## src/rtl/breg_bank.sv

```systemverilog
// breg_bank: small register bank with per-entry ALU ops and bus drive.
// One entry is written per clock; zero/carry flags track the last write.
module breg_bank #(
  parameter int WIDTH = 8,
  parameter int DEPTH = 4,
  localparam int AW = $clog2(DEPTH)
) (
  input  logic             clk,
  input  logic             clr,
  input  logic [WIDTH-1:0] bus_in,
  input  logic [2:0]       op,
  input  logic [AW-1:0]    wsel,
  input  logic [AW-1:0]    rsel,
  input  logic             eb,
  output logic [WIDTH-1:0] out,
  output logic [WIDTH-1:0] bus_out,
  output logic             bus_oe,
  output logic             zero,
  output logic             carry
);

  localparam logic [2:0] OP_HOLD = 3'b000;
  localparam logic [2:0] OP_LOAD = 3'b001;
  localparam logic [2:0] OP_INC  = 3'b010;
  localparam logic [2:0] OP_DEC  = 3'b011;
  localparam logic [2:0] OP_SHL  = 3'b100;
  localparam logic [2:0] OP_SHR  = 3'b101;
  localparam logic [2:0] OP_ROTL = 3'b110;
  localparam logic [2:0] OP_CLR  = 3'b111;

  localparam logic [WIDTH-1:0] ONE = WIDTH'(1);

  logic [WIDTH-1:0] regs [DEPTH];
  logic [WIDTH-1:0] cur;
  logic [WIDTH-1:0] res;
  logic             cy;
  logic             wr;

  assign cur = regs[wsel];

  always_comb begin
    res = cur;
    cy  = carry;
    wr  = 1'b1;
    unique case (op)
      OP_HOLD: wr = 1'b0;
      OP_LOAD: res = bus_in;
      OP_INC: begin
        res = cur + ONE;
        cy  = &cur;
      end
      OP_DEC: begin
        res = cur - ONE;
        cy  = ~|cur;
      end
      OP_SHL: begin
        res = {cur[WIDTH-2:0], 1'b0};
        cy  = cur[WIDTH-1];
      end
      OP_SHR: begin
        res = {1'b0, cur[WIDTH-1:1]};
        cy  = cur[0];
      end
      OP_ROTL: begin
        res = {cur[WIDTH-2:0], cur[WIDTH-1]};
        cy  = cur[WIDTH-1];
      end
      OP_CLR: begin
        res = '0;
        cy  = 1'b0;
      end
    endcase
  end

  always_ff @(posedge clk) begin
    if (clr) begin
      for (int i = 0; i < DEPTH; i++)
        regs[i] <= '0;
      zero  <= 1'b0;
      carry <= 1'b0;
    end else if (wr) begin
      regs[wsel] <= res;
      zero       <= (res == '0);
      carry      <= cy;
    end
  end

  // Read path comes from stored state only, so a load of the
  // entry being driven onto the bus cannot form a loop.
  assign out     = regs[rsel];
  assign bus_oe  = eb;
  assign bus_out = eb ? regs[rsel] : '0;

endmodule

```

## config.mk

```make
export PLATFORM = asap7
export DESIGN_NAME = breg_bank
export DESIGN_NICKNAME = d
export VERILOG_FILES = /design/src/rtl/breg_bank.sv
export SDC_FILE = /design/constraint.sdc
export NUM_CORES = 1
export LEC_CHECK = 0
export CORE_MARGIN = 3
export CORE_UTILIZATION = 35
export CORNER = BC
export DETAILED_ROUTE_END_ITERATION = 8
export DONT_BUFFER_PORTS = 1
export GPL_TIMING_DRIVEN = 0
export PLACE_DENSITY = 0.52
export RECOVER_POWER = 100
export SETUP_SLACK_MARGIN = 5.0
export SLEW_MARGIN = 20
export SYNTH_ARGS = -nofsm -noshare
export SYNTH_HDL_FRONTEND = slang
export SYNTH_SLANG_ARGS = --single-unit
```

## constraint.sdc

```tcl
# times in ps, capacitances in fF
create_clock -name clk -period 293 [get_ports clk]
set_clock_uncertainty 5 [all_clocks]
set_input_delay 58.6 -clock clk [delete_from_list [all_inputs] [get_ports clk]]
set_output_delay 58.6 -clock clk [all_outputs]
set_load 3 [all_outputs]
```

* Word-level counts from Yosys, hierarchy flattened *
Memories as Yosys holds them, arrays and structs flattened.
Index checks and enable logic that the tools add are counted.

word-level totals
  bits in registers = 2
  bits in latches = 0
  memory bits (writable) = 32
  ROM bits = 0
  input bits = 18
  memories = 1

memory list
  name  depth  width  read ports  clocked after Yosys merged registers in  write ports  RTL line  RTL
  regs  4      8      2           0                                        4            33        logic [WIDTH-1:0] regs [DEPTH];

cells by class
  $add $sub $neg = 2
  $mul = 0
  divide/modulo/power cells = 0
  $lt $le $gt $ge = 0
  eq/ne operators = 7
  shifts and indexed selects = 0
  mux-type cells = 11
  bitwise operators = 1
  reduce and logical (&&, ||, !) cells = 9

operators by type and width
  cell                                                                number
  8-bit case mux with 7 select lines                                  1
  8-bit 2-to-1 mux                                                    2
  8-bit OR reduction                                                  2
  3-bit == test, second input constant                                4
  8-bit by 1-bit adder with 8-bit output, second input constant       1
  8-bit zero test                                                     1
  8-bit AND reduction                                                 1
  8-bit by 1-bit subtractor with 8-bit output, second input constant  1
  3-bit by 2-bit == test with 1-bit output, second input constant     2
  1-bit 2-to-1 mux                                                    6
  1-bit case mux with 5 select lines                                  1
  5-bit nonzero test                                                  1
  3-bit by 1-bit == test with 1-bit output, second input constant     1
  3-bit zero test                                                     1
  2-bit 2-to-1 mux                                                    1
  2-bit AND reduction                                                 1
  2-bit OR reduction                                                  1
  1-bit zero test                                                     1
  1-bit NOT                                                           1

* Logic depth before layout (Yosys ltp) *
  word-level depth = 6
  depth in mapped cells = 13

* Worst setup path after synthesis *
OpenSTA, ideal clock, no wires.

  path type = input to register
  start point = in wsel[1]
  end point = reg zero
  arrival = 301.7 ps
  slack = -29.0 ps
  stages on the path = 13
  buffers on the path = 2
  cell sequence = BUFx6f INVx3 BUFx12f AO211x2 AND2x2 INVx2 FAx1 XNOR2x2 XNOR2x2 AO21x1 OAI21x1 AND4x1 AO33x2

between the ends
  cells in the longest elaborated chain, start to end = 4

RTL lines
  what                                                                                                   RTL line  RTL
  from (decl)                                                                                            12        input logic [AW-1:0] wsel,
  memory read 4 x 8 bit *                                                                                -
  8-bit by 1-bit subtractor with 8-bit output or 8-bit by 1-bit adder with 8-bit output (tied branches)  53, 49
  8-bit case mux with 7 select lines *                                                                   45        unique case (op)
  8-bit zero test *                                                                                      83        zero <= (res == '0);
  to (signal assigned)                                                                                   83
  to (decl)                                                                                              18        output logic zero,

Every way passes the cells marked *; elsewhere a longest branch is shown, timed or not.
A chain may end at the register's enable or synchronous reset.

* Worst setup path in the final report *
Ends and elaborated chain as after synthesis.

==> flow_metrics.env <==
export IMPL_setup_viol=0
export IMPL_cts_hold_buf=0
export IMPL_cap_viol_max_count=0
export IMPL_ys_warn_count=1
export IMPL_whs_ps=36.88
export IMPL_remaining_drc_errors=0
export IMPL_clock_fmax_mhz=3540
export IMPL_path_class="in -> reg"
export IMPL_port_buffers=0
export IMPL_grt_usage_pct=4.942
export IMPL_routabilityCongestion=0.5598
export IMPL_start_util_pct=36.01
export IMPL_wl_um=1266
export IMPL_cts_tree="done"
export IMPL_synth_compound_area_share_pct=44.75
export IMPL_hold_class="reg -> reg"
export IMPL_synth_seq_cells=34
export IMPL_ys_seq_area_share_pct=22.03
export IMPL_fp_dieW_um=17.34
export IMPL_critPathArrivalTime_ps=312
export IMPL_dr_pass1_iters=4
export IMPL_layout_min_cycle_time_ps=282.5
export IMPL_fillers=643
export IMPL_slew_violations=0
export IMPL_path_max_fanout=10
export IMPL_yosys_area_share_simple_pct=22.39
export IMPL_synth_area_leaders="DFFHQNx1 22%, OA21x2 7.3%, OAI21x1 6.7%"
export IMPL_required_ps=322
export IMPL_row_count=41
export IMPL_syn_area_um2=44.99
export IMPL_vdd_drop_max_v=0.003850
export IMPL_pin_count=37
export IMPL_synth_area_per_cell_um2=0.1229
export IMPL_start_kind="primary input"
export IMPL_synth_fa_ha_area_share_pct=0.4537
export IMPL_core_area_um2=124.9
export IMPL_postSynthCellCount=366
export IMPL_clk_latency_ps=42
export IMPL_fin_nets=401
export IMPL_num_vias=3621
export IMPL_final_hold_violation_count=0
export IMPL_grt_pass1_wl_um=1892
export IMPL_diodes=0
export IMPL_p_leak_nw=30.47
export IMPL_rsz0062_at_grt="no"
export IMPL_dieArea_um2=300.6
export IMPL_routed_via_density=7.787
export IMPL_r2r_slack_ps=11
export IMPL_cts_sinks=34
export IMPL_grt_max_degree=11
export IMPL_hpwl_um=987.7
export IMPL_synth_cell_type_count=41
export IMPL_tightest_slew_ps=60.67
export IMPL_drive_gt1_share_pct=43.60
export IMPL_status="complete, no violations"
export IMPL_synth_xor_area_share_pct=1.426
export IMPL_yosys_area_top_type_share_pct=22.03
export IMPL_syn_num_nets=385
export IMPL_setup_ws_ps=10.55
export IMPL_cp_end_kind="flop"
export IMPL_drt_iter0_markers=57
export IMPL_grt_overflow=0
export IMPL_wl_per_cell_um=2.723
export IMPL_relSlewSlack_pct=81.04
export IMPL_cts_root_buf="BUFx4"
export IMPL_area_growth_pct=10.08
export IMPL_fin_crit_sh_pct=96.40
export IMPL_cts_htree_levels=2
export IMPL_pre_cts_ws_ps=-44.49
export IMPL_cts_buffers=5
export IMPL_synth_comb_area_leader="compound AO/OA/AOI/OAI gates"
export IMPL_layout_common_cells="34 x NAND2x1, 32 x OA21x2, 32 x DFFHQNx1"
export IMPL_powerDensity_nw_per_um2=11440
export IMPL_cts_buffer_depth=2
export IMPL_clk_pin_slew_worst_paths_ps=16
export IMPL_grt_pass1_vias=3275
export IMPL_ant_nets=0
export IMPL_layout_commonest_cell="NAND2x1"
export IMPL_die_y_um=17.34
export IMPL_synthArstFlopShare_pct=0
export IMPL_synth_top_cell_by_area="DFFHQNx1"
export IMPL_synthFlopType="DFFHQNx1"
area by class of cell:
class	count	area, um2	area share [%]
Buffer	31	2.989	6.035
Inverter	28	1.356	2.738
Tap cell	82	2.391	4.828
Sequential cell	34	9.944	20.08
Timing Repair Buffer	9	0.7727	1.560
Multi-Input combinational cell	273	31.14	62.88
Clock buffer	8	0.9331	1.884
logic make-up after synthesis:
| logic type | after synthesis |
|---|---|
| adders and majority gates | 1 |
| DFF | 34 |
| and+or+nand+nor | 108 |
| buffers and inverters | 59 |
| AOI/OAI and AO/OA | 160 |
| xor gates and xnor gates | 4 |
through the flow:
stage	area, um2	utilization, %	instances	setup TNS, ps	total power [W]
floorplan	45.42	-	366	-56.81	0.0004013
global placement	47.81	38.27	448	-354.4	0.0004281
detailed placement	47.81	38.27	448	-332.3	0.0004284
CTS	49.00	39.22	459	0	0.0005644
global route	49.53	39.64	465	0	0.0005840
finish	49.53	39.64	465	0	0.0005665
registers in the layout, indices dropped and copies added (netlist names):
register	cells
carry	1
regs	32
zero	1
worst max-delay path: stages:
cell and delay, ps:
BUFx12f 12, BUFx12f 14, AND2x2 17, AO211x2 21, NAND2x1 17, FAx1 38
XNOR2x2 29, XNOR2x2 24, AO21x2 23, OAI21x1 8, AND4x1 23, AO33x2 22
routing by layer:
layer  vias to the layer above  wire length (um)  global-route usage, %
M7                           -                 0                      0
M6                           0                 0                      0
M5                           0                41                  1.041
M4                          33               119                  1.808
M3                         223               612                  10.00
M2                        2010               493                  11.00
M1                        1355                 -                      -
report_power, final:
part / internal (W) / total (W) / switching [W]
Combinational: 0.000101 / 0.000218 / 0.000117
Clock: 0.0000763 / 0.000139 / 0.0000625
Sequential: 0.000193 / 0.000210 / 0.0000167
what timing repair did:
item                                    in CTS  in global routing
pin swaps                                    1                  5
endpoints found under the setup margin       2                  5
setup buffers                                3                  6
resized for setup                            0                  5
Yosys cell counts (all sizes together) (2+ instances only):
master,count
NOR2,11
NAND3,2
AO211,12
XNOR2,3
AOI221,2
AO221,3
BUF,31
AND3,7
DFFHQN,34
NAND2,34
AO21,30
AND2,28
AOI22,3
AO33,3
OA21,32
OR2,4
AO22,6
OR3,7
OR5,2
OAI21,26
INV,28
AOI211,12
OR4,8
OA211,25
AOI21,3
AND4,4
final timing paths:
check / start / end / depth (start not counted)
worst max-delay path: wsel[1] / zero$_SDFFE_PP0N_ / 12
worst min-delay path: carry$_SDFFE_PP0P_ / carry$_SDFFE_PP0P_ / 1
worst max register to register: regs[3][1]$_DFFE_PP_ / zero$_SDFFE_PP0N_ / 10
worst min register to register: carry$_SDFFE_PP0P_ / carry$_SDFFE_PP0P_ / 1
Note: power is estimated with default switching activity, not from simulation.
